===== config.mk =====
export PLATFORM = ihp-sg13g2
export DESIGN_NAME = execute
export DESIGN_NICKNAME = d
export VERILOG_FILES = /design/src/rtl/defs_insn.sv /design/src/rtl/execute_alu.sv /design/src/rtl/execute.sv
export SDC_FILE = /design/constraint.sdc
export NUM_CORES = 1
export LEC_CHECK = 0
export BUFFER_PORTS_ARGS = -buffer_cell sg13g2_buf_2
export CAP_MARGIN = 20
export CORE_MARGIN = 20
export CORE_UTILIZATION = 60
export DETAILED_ROUTE_END_ITERATION = 6
export GPL_TIMING_DRIVEN = 0
export HOLD_SLACK_MARGIN = 0.1
export PLACE_DENSITY = 0.79
export REMOVE_ABC_BUFFERS = 1
export SLEW_MARGIN = 15
export SYNTH_ARGS = -nofsm -noshare
export SYNTH_HDL_FRONTEND = slang
export SYNTH_SLANG_ARGS = --single-unit

===== constraint.sdc =====
create_clock -name clk -period 3.9 [get_ports clk]
set_input_delay 0.585 -clock clk [delete_from_list [all_inputs] [get_ports clk]]
set_output_delay 0.585 -clock clk [all_outputs]
set_load 0.01 [all_outputs]

===== src/rtl/defs_insn.sv =====
// Shared instruction definitions for the Venus execute stage: widths,
// opcode encodings, condition selectors and flag bit positions.
package defs_insn;

    localparam int LEN_OPECODE = 6;
    localparam int LEN_IMMF    = 1;
    localparam int LEN_REG     = 32;
    localparam int LEN_CC      = 4;
    localparam int LEN_IMM_EX  = 32;
    localparam int LEN_FLAGS   = 4;

    localparam logic [LEN_OPECODE-1:0] OPECODE_ADD   = 6'h00;
    localparam logic [LEN_OPECODE-1:0] OPECODE_SUB   = 6'h01;
    localparam logic [LEN_OPECODE-1:0] OPECODE_AND   = 6'h02;
    localparam logic [LEN_OPECODE-1:0] OPECODE_OR    = 6'h03;
    localparam logic [LEN_OPECODE-1:0] OPECODE_XOR   = 6'h04;
    localparam logic [LEN_OPECODE-1:0] OPECODE_NOT   = 6'h05;
    localparam logic [LEN_OPECODE-1:0] OPECODE_SHL   = 6'h06;
    localparam logic [LEN_OPECODE-1:0] OPECODE_SHR   = 6'h07;
    localparam logic [LEN_OPECODE-1:0] OPECODE_SAR   = 6'h08;
    localparam logic [LEN_OPECODE-1:0] OPECODE_MOV   = 6'h09;
    localparam logic [LEN_OPECODE-1:0] OPECODE_MOVCC = 6'h0A;
    localparam logic [LEN_OPECODE-1:0] OPECODE_CMP   = 6'h0B;

    localparam logic [LEN_CC-1:0] CC_AL  = 4'd0;
    localparam logic [LEN_CC-1:0] CC_EQ  = 4'd1;
    localparam logic [LEN_CC-1:0] CC_NE  = 4'd2;
    localparam logic [LEN_CC-1:0] CC_LT  = 4'd3;
    localparam logic [LEN_CC-1:0] CC_GE  = 4'd4;
    localparam logic [LEN_CC-1:0] CC_LTU = 4'd5;
    localparam logic [LEN_CC-1:0] CC_GEU = 4'd6;

    // flags word is {Z,N,C,V}
    localparam int FLAG_Z = 3;
    localparam int FLAG_N = 2;
    localparam int FLAG_C = 1;
    localparam int FLAG_V = 0;

    function automatic logic cond_true(input logic [LEN_CC-1:0] cc,
                                       input logic [LEN_FLAGS-1:0] flags);
        logic res;
        res = 1'b0;
        case (cc)
            CC_AL:   res = 1'b1;
            CC_EQ:   res = flags[FLAG_Z];
            CC_NE:   res = ~flags[FLAG_Z];
            CC_LT:   res = flags[FLAG_N] ^ flags[FLAG_V];
            CC_GE:   res = ~(flags[FLAG_N] ^ flags[FLAG_V]);
            CC_LTU:  res = flags[FLAG_C];
            CC_GEU:  res = ~flags[FLAG_C];
            default: res = 1'b0;
        endcase
        return res;
    endfunction

endpackage


===== src/rtl/execute_alu.sv =====
// Combinational ALU for the execute stage: result and next flags from
// opcode, operands, condition selector and the current flags.
module execute_alu
    import defs_insn::*;
(
    input  logic [LEN_OPECODE-1:0] opecode,
    input  logic [LEN_REG-1:0]     a,
    input  logic [LEN_REG-1:0]     b,
    input  logic [LEN_CC-1:0]      cc,
    input  logic [LEN_FLAGS-1:0]   flags,
    output logic [LEN_REG-1:0]     result,
    output logic [LEN_FLAGS-1:0]   flags_nxt
);

    logic [4:0]         shamt;
    logic [LEN_REG:0]   sum_w;
    logic [LEN_REG:0]   diff_w;
    logic [LEN_REG:0]   shl_w;
    logic [LEN_REG:0]   shr_w;
    logic [LEN_REG:0]   sar_w;
    logic               add_v;
    logic               sub_v;

    // Extra bit catches the last bit shifted out; it stays 0 for amount 0.
    assign shamt  = b[4:0];
    assign sum_w  = {1'b0, a} + {1'b0, b};
    assign diff_w = {1'b0, a} - {1'b0, b};
    assign shl_w  = {1'b0, a} << shamt;
    assign shr_w  = {a, 1'b0} >> shamt;
    assign sar_w  = $signed({a, 1'b0}) >>> shamt;
    assign add_v  = (a[LEN_REG-1] == b[LEN_REG-1]) && (sum_w[LEN_REG-1] != a[LEN_REG-1]);
    assign sub_v  = (a[LEN_REG-1] != b[LEN_REG-1]) && (diff_w[LEN_REG-1] != a[LEN_REG-1]);

    always_comb begin
        logic [LEN_REG-1:0] flag_src;
        logic               c_nxt;
        logic               v_nxt;
        logic               upd;
        result   = '0;
        flag_src = '0;
        c_nxt    = 1'b0;
        v_nxt    = 1'b0;
        upd      = 1'b1;
        case (opecode)
            OPECODE_ADD: begin
                result = sum_w[LEN_REG-1:0];
                c_nxt  = sum_w[LEN_REG];
                v_nxt  = add_v;
            end
            OPECODE_SUB: begin
                result = diff_w[LEN_REG-1:0];
                c_nxt  = diff_w[LEN_REG];
                v_nxt  = sub_v;
            end
            OPECODE_AND: result = a & b;
            OPECODE_OR:  result = a | b;
            OPECODE_XOR: result = a ^ b;
            OPECODE_NOT: result = ~b;
            OPECODE_SHL: begin
                result = shl_w[LEN_REG-1:0];
                c_nxt  = shl_w[LEN_REG];
            end
            OPECODE_SHR: begin
                result = shr_w[LEN_REG:1];
                c_nxt  = shr_w[0];
            end
            OPECODE_SAR: begin
                result = sar_w[LEN_REG:1];
                c_nxt  = sar_w[0];
            end
            OPECODE_MOV: result = b;
            OPECODE_MOVCC: begin
                result = cond_true(cc, flags) ? b : a;
                upd    = 1'b0;
            end
            OPECODE_CMP: begin
                result = a;
                c_nxt  = diff_w[LEN_REG];
                v_nxt  = sub_v;
            end
            default: begin
                result = '0;
                upd    = 1'b0;
            end
        endcase

        flag_src = (opecode == OPECODE_CMP) ? diff_w[LEN_REG-1:0] : result;
        if (upd) begin
            flags_nxt = {(flag_src == '0), flag_src[LEN_REG-1], c_nxt, v_nxt};
        end else begin
            flags_nxt = flags;
        end
    end

endmodule


===== src/rtl/execute.sv =====
// Venus execute stage: operand-B select, ALU, and the registered result
// and architectural flags with one-cycle latency.
module execute
    import defs_insn::*;
(
    input  logic                   clk,
    input  logic                   rst_n,
    input  logic [LEN_OPECODE-1:0] opecode,
    input  logic [LEN_IMMF-1:0]    immf,
    input  logic [LEN_REG-1:0]     data_rd,
    input  logic [LEN_REG-1:0]     data_rs,
    input  logic [LEN_CC-1:0]      cc,
    input  logic [LEN_IMM_EX-1:0]  imm_ex,
    output logic [LEN_REG-1:0]     data_o,
    output logic [LEN_FLAGS-1:0]   flags_o
);

    logic [LEN_REG-1:0]   opnd_b;
    logic [LEN_REG-1:0]   alu_result;
    logic [LEN_FLAGS-1:0] alu_flags;

    assign opnd_b = immf[0] ? imm_ex : data_rs;

    execute_alu u_alu (
        .opecode   (opecode),
        .a         (data_rd),
        .b         (opnd_b),
        .cc        (cc),
        .flags     (flags_o),
        .result    (alu_result),
        .flags_nxt (alu_flags)
    );

    always_ff @(posedge clk or negedge rst_n) begin
        if (!rst_n) begin
            data_o  <= '0;
            flags_o <= '0;
        end else begin
            data_o  <= alu_result;
            flags_o <= alu_flags;
        end
    end

endmodule


==> results.toml, run 1 <==
[sta]
holdWs_ns = 0.313
report.final.setup_viol = 1
drv_fanout = 0
min_period_ns = 3.99
rsz0062_at_grt = "yes"
fmax_mhz = 250
max-slew-margin-rel_pct = 79.4
fin_ws_ns = -0.0936
hold_viol = 0
fin_crit_sh_pct = 102
drv_slew = 0
worstMarginPinSlew_ns = 0.515
finClkSkew_ns = 0.0139

[synthesis]
yosys.area_share.simple_pct = 33.0
yosysWarnings = 1
synth_cells = 2114
synth_compound_area_share_pct = 28.6
synth_mux_area_share_pct = 13.0
synth_xor_area_share_pct = 4.45
ys_ff_latch = 36
syn_area_per_cell_um2 = 10.7
syn_area_mm2 = 0.0225
synth_cell_type_count = 39
synth_comb_area_leader = "simple AND/OR/NAND/NOR gates"
seq_area_frac_synth_pct = 7.83

[global_routing]
grt_max_degree = 9
antenna_found_initial = 0
grt_pass1_wl_um = 112000
gr-total-overflow = 0
grt_pass1_vias = 15700
track_usage_pct = 17.7

[cells_and_area]
drive_above_1_share_pct = 12.2
area_growth_pct = 11.4
num-fill-cells = 2010
final_cells = 2381
post-route-util_pct = 68.6
multi_input_area_mm2 = 0.0180
final_cell_mix = "buf_1, o21ai_1, nand2_1"
mostFrequentLayoutCell = "buf_1"
regArea_mm2 = 0.00176
fin_nets = 2488
diodes = 0

[floorplan]
coreArea_mm2 = 0.0366
start_util_pct = 61.6
tap_cells = 0
die_h_um = 234
fp.dieArea_mm2 = 0.0546
num_rows = 50
ios = 145
die_x_um = 234

[setup_path]
crit_required_ns = 3.97
start_kind = "primary input"
crit_arrival_ns = 4.06
cp-end-kind = "register"
critPathKind = "primary input to register"
crit_path_max_fanout = 8

[route]
wl_um = 76900
drt_iter0_markers = 2136
first_pass_iters = 5
routed_via_density = 7.44
wire_per_inst_um = 32.3
vias = 17700
antenna_left = 0
route.detailed.drc = 0

[status]
violations = "setup timing"
status = "complete, but fails checks"

[min_path]
hold_path.class = "register to register"

[place]
place_inst = 2235
gp_routability_congestion = 0.649
numPortBuffers = 144
dp_slack_ns = -1.38
dp_hpwl_um = 61100

[clock_network]
worstSkewPairLatency_ns = 0.20
cts.path.max_buffers = 2
clkTransAtPathRegs_ns = 0.04
htreeDepth = 3
cts.sinks = 36
root_buffer = "buf_8"
cts_buffers = 9
cts_tree = "built"

[job]
maxCapViolations = 0

[power_and_ir_drop]
p_leak_nw = 848
finalPower_mw = 2.24
power_density_mw_per_mm2 = 89.3
irDropWorstVdd_uv = 2930
[sequential cells by signal, indices dropped and copies added, names as in the netlist]
signal,count
data_o,32
flags_o,4
[metal layers]
metal	routed length [µm]	global-route usage [%]	vias to the layer above	part of all wire (%)
Metal1	-	-	7936	-
Metal2	28600	39.5	7815	37
Metal3	33200	27.9	1775	43
Metal4	13100	4.21	184	17
Metal5	1970	0.981	-	2.6
[cells in the mapped netlist]
cell type	instances	area share, %
a21o_1	44	2.5
a21o_2	1	0.064
a21oi_1	178	7.2
a21oi_2	7	0.45
a221oi_1	55	3.5
a22oi_1	75	3.6
and2_1	49	2.0
and3_1	9	0.51
and4_1	2	0.13
buf_1	193	6.2
buf_16	2	0.40
buf_2	62	2.5
buf_4	26	1.7
buf_8	10	1.0
dfrbpq_1	36	7.8
inv_1	52	1.3
inv_2	1	0.032
mux2_1	145	12
mux2_2	3	0.27
mux4_1	6	1.0
nand2_1	242	7.8
nand2b_1	33	1.3
nand3_1	87	3.5
nand3b_1	17	0.96
nand4_1	38	1.8
nor2_1	206	6.6
nor2_2	3	0.14
nor2b_1	48	1.9
nor2b_2	1	0.056
nor3_1	59	2.4
nor3_2	2	0.14
nor4_1	17	0.82
nor4_2	6	0.58
o21ai_1	280	11
or2_1	36	1.4
or3_1	6	0.34
or4_1	8	0.52
xnor2_1	57	3.7
xor2_1	12	0.77
[metrics by stage]
step	area, µm²	TNS (ns)
final	25100	-0.0936
after detailed placement	23100	-10.15
after floorplan	19900	-0.0958
after global placement	21200	-40.09
after CTS	24600	-0.0657
after global routing	25100	-0.429
[worst paths after layout]
| path | start | endpoint | slack [ns] | cells after the start |
|---|---|---|---|---|
| max in group asynchronous | rst_n | data_o[24]$_DFF_PN0_ | 2.78 | 3 |
| min in group asynchronous | rst_n | data_o[30]$_DFF_PN0_ | 0.80 | 2 |
| worst min register to register | flags_o[0]$_DFFE_PN0P_ | flags_o[0]$_DFFE_PN0P_ | 0.31 | 2 |
| worst max register to register | flags_o[0]$_DFFE_PN0P_ | flags_o[3]$_DFFE_PN0P_ | 0.57 | 18 |
| worst max-delay path | immf | flags_o[3]$_DFFE_PN0P_ | -0.09 | 23 |
| worst min-delay path | flags_o[0]$_DFFE_PN0P_ | flags_o[0]$_DFFE_PN0P_ | 0.31 | 2 |
[cell type report]
| cell class | instances | share of cell area, % |
|---|---|---|
| clock buffers | 9 | 0.846 |
| multi-input cells | 1732 | 71.6 |
| inverters | 53 | 1.17 |
| clock inverters | 4 | 0.0868 |
| repair buffers | 547 | 19.3 |
| flip-flops and latches | 36 | 7.03 |
[power by group]
part	switching (mW)	internal [mW]	total, mW
clock network	0.148	0.173	0.321
logic	0.803	0.566	1.37
registers	0.00739	0.545	0.552
[critical path, cell delays in order]
cell      delay, ns
buf_16         0.07
buf_16         0.08
buf_8          0.08
mux2_2         0.16
buf_4          0.12
buf_2          0.14
buf_2          0.16
buf_4          0.16
nand2_1        0.06
o21ai_1        0.08
o21ai_1        0.16
mux2_1         0.17
a22oi_1        0.10
o21ai_1        0.08
o21ai_1        0.15
nand3_1        0.11
buf_4          0.11
nor4_2         0.14
nand4_1        0.28
o21ai_1        0.19
nand4_1        0.36
a221oi_1       0.32
a21o_1         0.17
[timing repair]
action                                  in CTS  in global routing
resized for setup                          102                 42
hold buffers                                 0                  0
endpoints found under the setup margin      13                  7
pin swaps                                   48                 45
setup buffers                               96                 57
[cell families (layout without fill, tap and decap cells)]
logic type,after synthesis,in the layout
DFF,36,36
buffers and inverters,346,613
muxes,154,154
and+or+nand+nor,869,869
xor gates and xnor gates,69,69
AOI/OAI and AO/OA,640,640
No activity file was read; power rests on OpenSTA's default activity.
==> inputs of run 2 (changes only) <==
Settings changed: CORE_UTILIZATION 60 to 24, CTS_CLUSTER_SIZE set to 8, PLACE_DENSITY 0.79 to unset, RECOVER_POWER set to 50.
==> results.toml, run 2 (synthesis results as in run 1) <==
[setup_path]
crit_arrival_ns = 4.30
crit_path_max_fanout = 8
critPathKind = "primary input to register"
crit_chain = "buf_2 -> buf_1 -> nand2_1 -> or2_1 -> buf_1 -> nor2_1 -> buf_1 -> o21ai_1 -> nand2_1 -> a22oi_1 -> o21ai_1 -> nand3b_1 -> nor2_1 -> nand4_1 -> o21ai_1 -> nand4_1 -> a221oi_1 -> a21o_1"
crit_path_max_incr_delay_ns = 0.49
start_kind = "primary input"
cp-end-kind = "register"
crit_required_ns = 3.95
crit_slowest_cell = "nand4_1"
cp_num_buf_inv = 4
crit_family = "simple AND/OR/NAND/NOR gates"

[job]
maxCapViolations = 0

[cells_and_area]
final_cell_mix = "buf_1, o21ai_1, nand2_1"
multi_input_area_mm2 = 0.0180
drive_above_1_share_pct = 11.0
top_regs = "data_o (32), flags_o (4)"
num-fill-cells = 6558
area_growth_pct = 11.2
largest-register = "data_o"
regArea_mm2 = 0.00176
post-route-util_pct = 27.1
fin_nets = 2457
diodes = 0
mostFrequentLayoutCell = "buf_1"
largest_reg_flops = 32

[floorplan]
fp.dieArea_mm2 = 0.120
num_rows = 80
coreArea_mm2 = 0.0925
start_util_pct = 24.4
ios = 145
tap_cells = 0
die_h_um = 346
die_x_um = 346

[place]
dp_hpwl_um = 69400
numPortBuffers = 144
gp_routability_congestion = 0.550

[status]
violations = "setup timing"
status = "complete, but fails checks"

[route]
first_pass_iters = 5
routed_via_density = 7.35
drt_iter0_markers = 1971
wl_um = 85900
route.detailed.drc = 0
antenna_left = 0
vias = 17300
wire_per_inst_um = 36.6

[min_path]
hold_path.class = "register to register"

[global_routing]
grt_pass1_wl_um = 120000
grt_max_degree = 9
gr-total-overflow = 0
antenna_found_initial = 0
track_usage_pct = 8.81
grt_pass1_vias = 15600

[power_and_ir_drop]
p_leak_nw = 4300
finalPower_mw = 2.43
irDropWorstVdd_uv = 3270
power_density_mw_per_mm2 = 97.1

[sta]
report.final.setup_viol = 2
drv_fanout = 0
hold_viol = 0
fin_ws_ns = -0.340
drv_slew = 0
max-slew-margin-rel_pct = 77.2
finClkSkew_ns = 0.00404
fin_crit_sh_pct = 109
rsz0062_at_grt = "yes"
worstMarginPinSlew_ns = 0.571
fmax_mhz = 236
holdWs_ns = 0.307
min_period_ns = 4.24

[clock_network]
worstSkewPairLatency_ns = 0.17
cts.path.max_buffers = 2
root_buffer = "buf_16"
htreeDepth = 3
hold_buffers = 0
cts_buffers = 9
cts.sinks = 36
cts_tree = "built"
clkTransAtPathRegs_ns = 0.02
run 2: cell count changes in the layout (fill, tap and decap cells not counted), sizes merged:
cell | previous run | this run
buf | 556 | 525
run 2: tightest hold or removal path, cell delays in order (launching register included):
cell and delay, ns:
dfrbpq_1 0.19, nand2_1 0.04, nand2_1 0.04
run 2: final timing paths:
kind / startpoint / to / slack (ns) / depth (start not counted)
hold / removal: flags_o[0]$_DFFE_PN0P_ / flags_o[0]$_DFFE_PN0P_ / 0.31 / 2
setup reg to reg: flags_o[2]$_DFFE_PN0P_ / data_o[1]$_DFF_PN0_ / 0.31 / 39
hold reg to reg: flags_o[0]$_DFFE_PN0P_ / flags_o[0]$_DFFE_PN0P_ / 0.31 / 2
min in group asynchronous: rst_n / data_o[30]$_DFF_PN0_ / 0.89 / 2
setup / recovery: opecode[2] / flags_o[3]$_DFFE_PN0P_ / -0.34 / 18
max in group asynchronous: rst_n / data_o[6]$_DFF_PN0_ / 2.55 / 4
run 2: through the flow:
step           instances  instance area [µm²]  setup TNS [ns]  setup slack (ns)
4_1_cts             2317                24400          -0.628            -0.352
3_3_place_gp        1965                21200          -45.50             -2.60
3_5_place_dp        2227                23100           -9.26             -1.39
2_1_floorplan       1821                19900         -0.0958           -0.0958
6_report            2350                25100          -0.669            -0.340
5_1_grt             2350                25100           -1.10            -0.495
run 2: report_power, final:
group          switching, mW  total, mW  internal, mW
sequential           0.00936      0.555         0.546
clock                  0.173      0.515         0.339
combinational          0.809       1.36         0.553
total                  0.991       2.43          1.44
run 2: routing by layer:
layer	share of wire [%]	track usage, %	wire length [µm]	vias up
Metal1	-	-	-	7864
Metal2	38	18.8	32900	7888
Metal3	49	15.7	41700	1420
Metal4	12	1.03	10400	98
Metal5	1.1	0.118	920	-
run 2: cell type report:
| class | count | share of cell area, % |
|---|---|---|
| clock buffers | 9 | 1.63 |
| flip-flops and latches | 36 | 7.04 |
| repair buffers | 516 | 18.4 |
| multi-input cells | 1732 | 71.7 |
| clock inverters | 4 | 0.0869 |
| inverters | 53 | 1.17 |
run 2: what timing repair did:
action | 4_1_cts | 5_1_grt
gates resized for setup | 71 | 80
endpoints found under the setup margin | 12 | 7
setup buffers | 82 | 34
pin swaps | 35 | 27
==> inputs of run 3 (changes only) <==
Settings changed: ABC_AREA set to 1, REMOVE_ABC_BUFFERS 1 to unset.
==> results.toml, run 3 <==
[status]
status = "complete, but fails checks"
violations = "setup timing"

[floorplan]
die_h_um = 305
tap_cells = 0
ios = 145
start_util_pct = 24.4
fp.dieArea_mm2 = 0.0932
num_rows = 69
coreArea_mm2 = 0.0691
die_x_um = 305

[min_path]
hold_path.class = "register to register"
holdPathStages = 2
holdPathEnd = "flags_o[2]$_DFFE_PN0P_"
hp-start = "flags_o[2]$_DFFE_PN0P_"

[route]
maxUsedRoutingLayer = "Metal5"
route.detailed.drc = 0
wl_metal3_um = 30900
wire_per_inst_um = 34.7
antenna_left = 0
wl_metal4_um = 12200
wl_um = 72200
routed_via_density = 6.89
vias = 14300
first_pass_iters = 5
drt_iter0_markers = 1585
wl_metal2_um = 27100

[sta]
fmax_mhz = 254
finClkSkew_ns = 0.00370
worstMarginPinSlew_ns = 0.378
report.final.setup_viol = 1
drv_slew = 0
drv_fanout = 0
fin_ws_ns = -0.0370
tns_ns = -0.0370
holdWs_ns = 0.324
min_period_ns = 3.94
fin_crit_sh_pct = 101
hold_viol = 0
max-slew-margin-rel_pct = 84.9

[cells_and_area]
area_growth_pct = 17.1
finalInstanceArea_mm2 = 0.0198
largest_reg_flops = 32
mostFrequentLayoutCell = "nand2_1"
drive_above_1_share_pct = 13.5
diodes = 0
top_regs = "data_o (32), flags_o (4)"
fin_nets = 2189
final_cell_mix = "nand2_1, nor2_1, buf_1"
final_cells = 2082
largest-register = "data_o"
num-fill-cells = 4979

[place]
numPortBuffers = 113
gp_routability_congestion = 0.729
place_inst = 1984
dp_slack_ns = -1.02
place_area_mm2 = 0.0185
dp_hpwl_um = 60900

[clock_network]
cts_tree = "built"
htreeDepth = 3
cts.sinks = 36
cts.path.max_buffers = 2
cts_buffers = 9
root_buffer = "buf_8"
clkTransAtPathRegs_ns = 0.03
hold_buffers = 0
worstSkewPairLatency_ns = 0.18

[synthesis]
synth_cell_type_count = 36
syn_area_mm2 = 0.0169
synth_top_area_share_pct = 12.6
ys_top_cells_by_count = "nand2_1, nor2_1, inv_1"
syn_area_per_cell_um2 = 9.45
seq_area_frac_synth_pct = 10.4
yosysWarnings = 1
ys_ff_latch = 36
synth.largest_area_cell = "nand2_1"
post-synth-top-count-cell = "nand2_1"
syn_nets = 1896
synthFlopType = "dfrbpq_1"
synth_cells = 1787
synth_area_leaders = "nand2_1, nor2_1, a21oi_1"

[setup_path]
critPathKind = "primary input to register"
start_kind = "primary input"
r2r_start = "flags_o[2]$_DFFE_PN0P_"
cp-end-kind = "register"
r2r_slack_ns = 0.23
crit_arrival_ns = 4.00
crit_required_ns = 3.96
crit_path_max_fanout = 8
r2r_cells = 24
reg2reg_to = "flags_o[3]$_DFFE_PN0P_"

[power_and_ir_drop]
pwr-share-comb_pct = 53.4
power_frac_seq_pct = 30.0
power_density_mw_per_mm2 = 92.1
p_sw_share_pct = 42.0
switchingPower_uw = 766
p_leak_nw = 3130
p_int_mw = 1.05
irDropWorstVdd_uv = 2500
clkPwrFrac_pct = 16.6

[global_routing]
grt_pass1_wl_um = 101000
track_usage_pct = 9.71
grt_pass1_vias = 13300
gr-total-overflow = 0
antenna_found_initial = 0
grt_max_degree = 9

[job]
maxCapViolations = 0
run 3: cell type report:
| type | count | area [µm²] | area share (%) |
|---|---|---|---|
| inverters | 227 | 1310 | 6.61 |
| clock buffers | 9 | 212 | 1.07 |
| plain buffers | 124 | 1140 | 5.76 |
| flip-flops and latches | 36 | 1760 | 8.92 |
| repair buffers | 283 | 2460 | 12.4 |
| multi-input cells | 1399 | 12900 | 65.1 |
| clock inverters | 4 | 21.8 | 0.110 |
run 3: critical path, stage by stage:
cell     delay (ns)
buf_2          0.06
buf_1          0.10
buf_2          0.16
nor2_1         0.08
nand2_1        0.05
buf_1          0.21
buf_1          0.37
inv_1          0.29
nand2_1        0.08
o21ai_1        0.08
nor4_2         0.24
o21ai_1        0.11
a21oi_1        0.15
inv_1          0.14
nor3_1         0.19
nand4_1        0.20
a21oi_2        0.14
nand4_1        0.35
a21oi_1        0.15
nand2_1        0.09
nor2_2         0.07
nand2_2        0.05
nand2_2        0.03
run 3: how the worst max path moves through the flow:
| stage | startpoint | endpoint | cells after the start |
|---|---|---|---|
| 2_1_floorplan | immf | flags_o[3]$_DFFE_PN0P_ | 46 |
| 6_report | opecode[3] | flags_o[3]$_DFFE_PN0P_ | 23 |
| 4_1_cts | immf | flags_o[3]$_DFFE_PN0P_ | 28 |
| 5_1_grt | immf | flags_o[3]$_DFFE_PN0P_ | 32 |
| 3_3_place_gp | immf | flags_o[3]$_DFFE_PN0P_ | 25 |
| 3_5_place_dp | immf | flags_o[3]$_DFFE_PN0P_ | 30 |
run 3: power groups by stage:
stage / clock network, mW / logic (mW) / registers [mW]
detailed placement: 0 / 0.866 / 0.552
global placement: 0 / 0.834 / 0.552
CTS: 0.306 / 0.896 / 0.547
global route: 0.322 / 1.04 / 0.549
floorplan: 0 / 0.566 / 0.558
finish: 0.302 / 0.974 / 0.547
run 3: what timing repair did:
| item | 4_1_cts | 5_1_grt |
|---|---|---|
| setup endpoints to repair | 1 | 6 |
| resized for setup | 37 | 64 |
| pin swaps | 15 | 28 |
| setup buffers | 45 | 42 |
run 3: layer usage:
layer / GRT usage (%) / up-vias
Metal1: - / 6521
Metal2: 20.6 / 6386
Metal3: 15.5 / 1230
Metal4: 3.06 / 210
Metal5: 0.502 / -
run 3: through the flow:
step	util (%)	total power [mW]
2_1_floorplan	-	1.12
3_3_place_gp	25.9	1.39
3_5_place_dp	26.8	1.42
4_1_cts	27.8	1.75
5_1_grt	28.6	1.91
6_report	28.6	1.82
run 3: logic make-up (layout without fill, tap and decap cells):
logic type / after synthesis / after routing / share of synthesized area (%)
xor gates and xnor gates: 30 / 30 / 2.58
AOI/OAI and AO/OA: 457 / 457 / 26.8
DFF: 36 / 36 / 10.4
buffers and inverters: 352 / 647 / 14.2
and+or+nand+nor: 890 / 890 / 43.6
muxes: 22 / 22 / 2.36
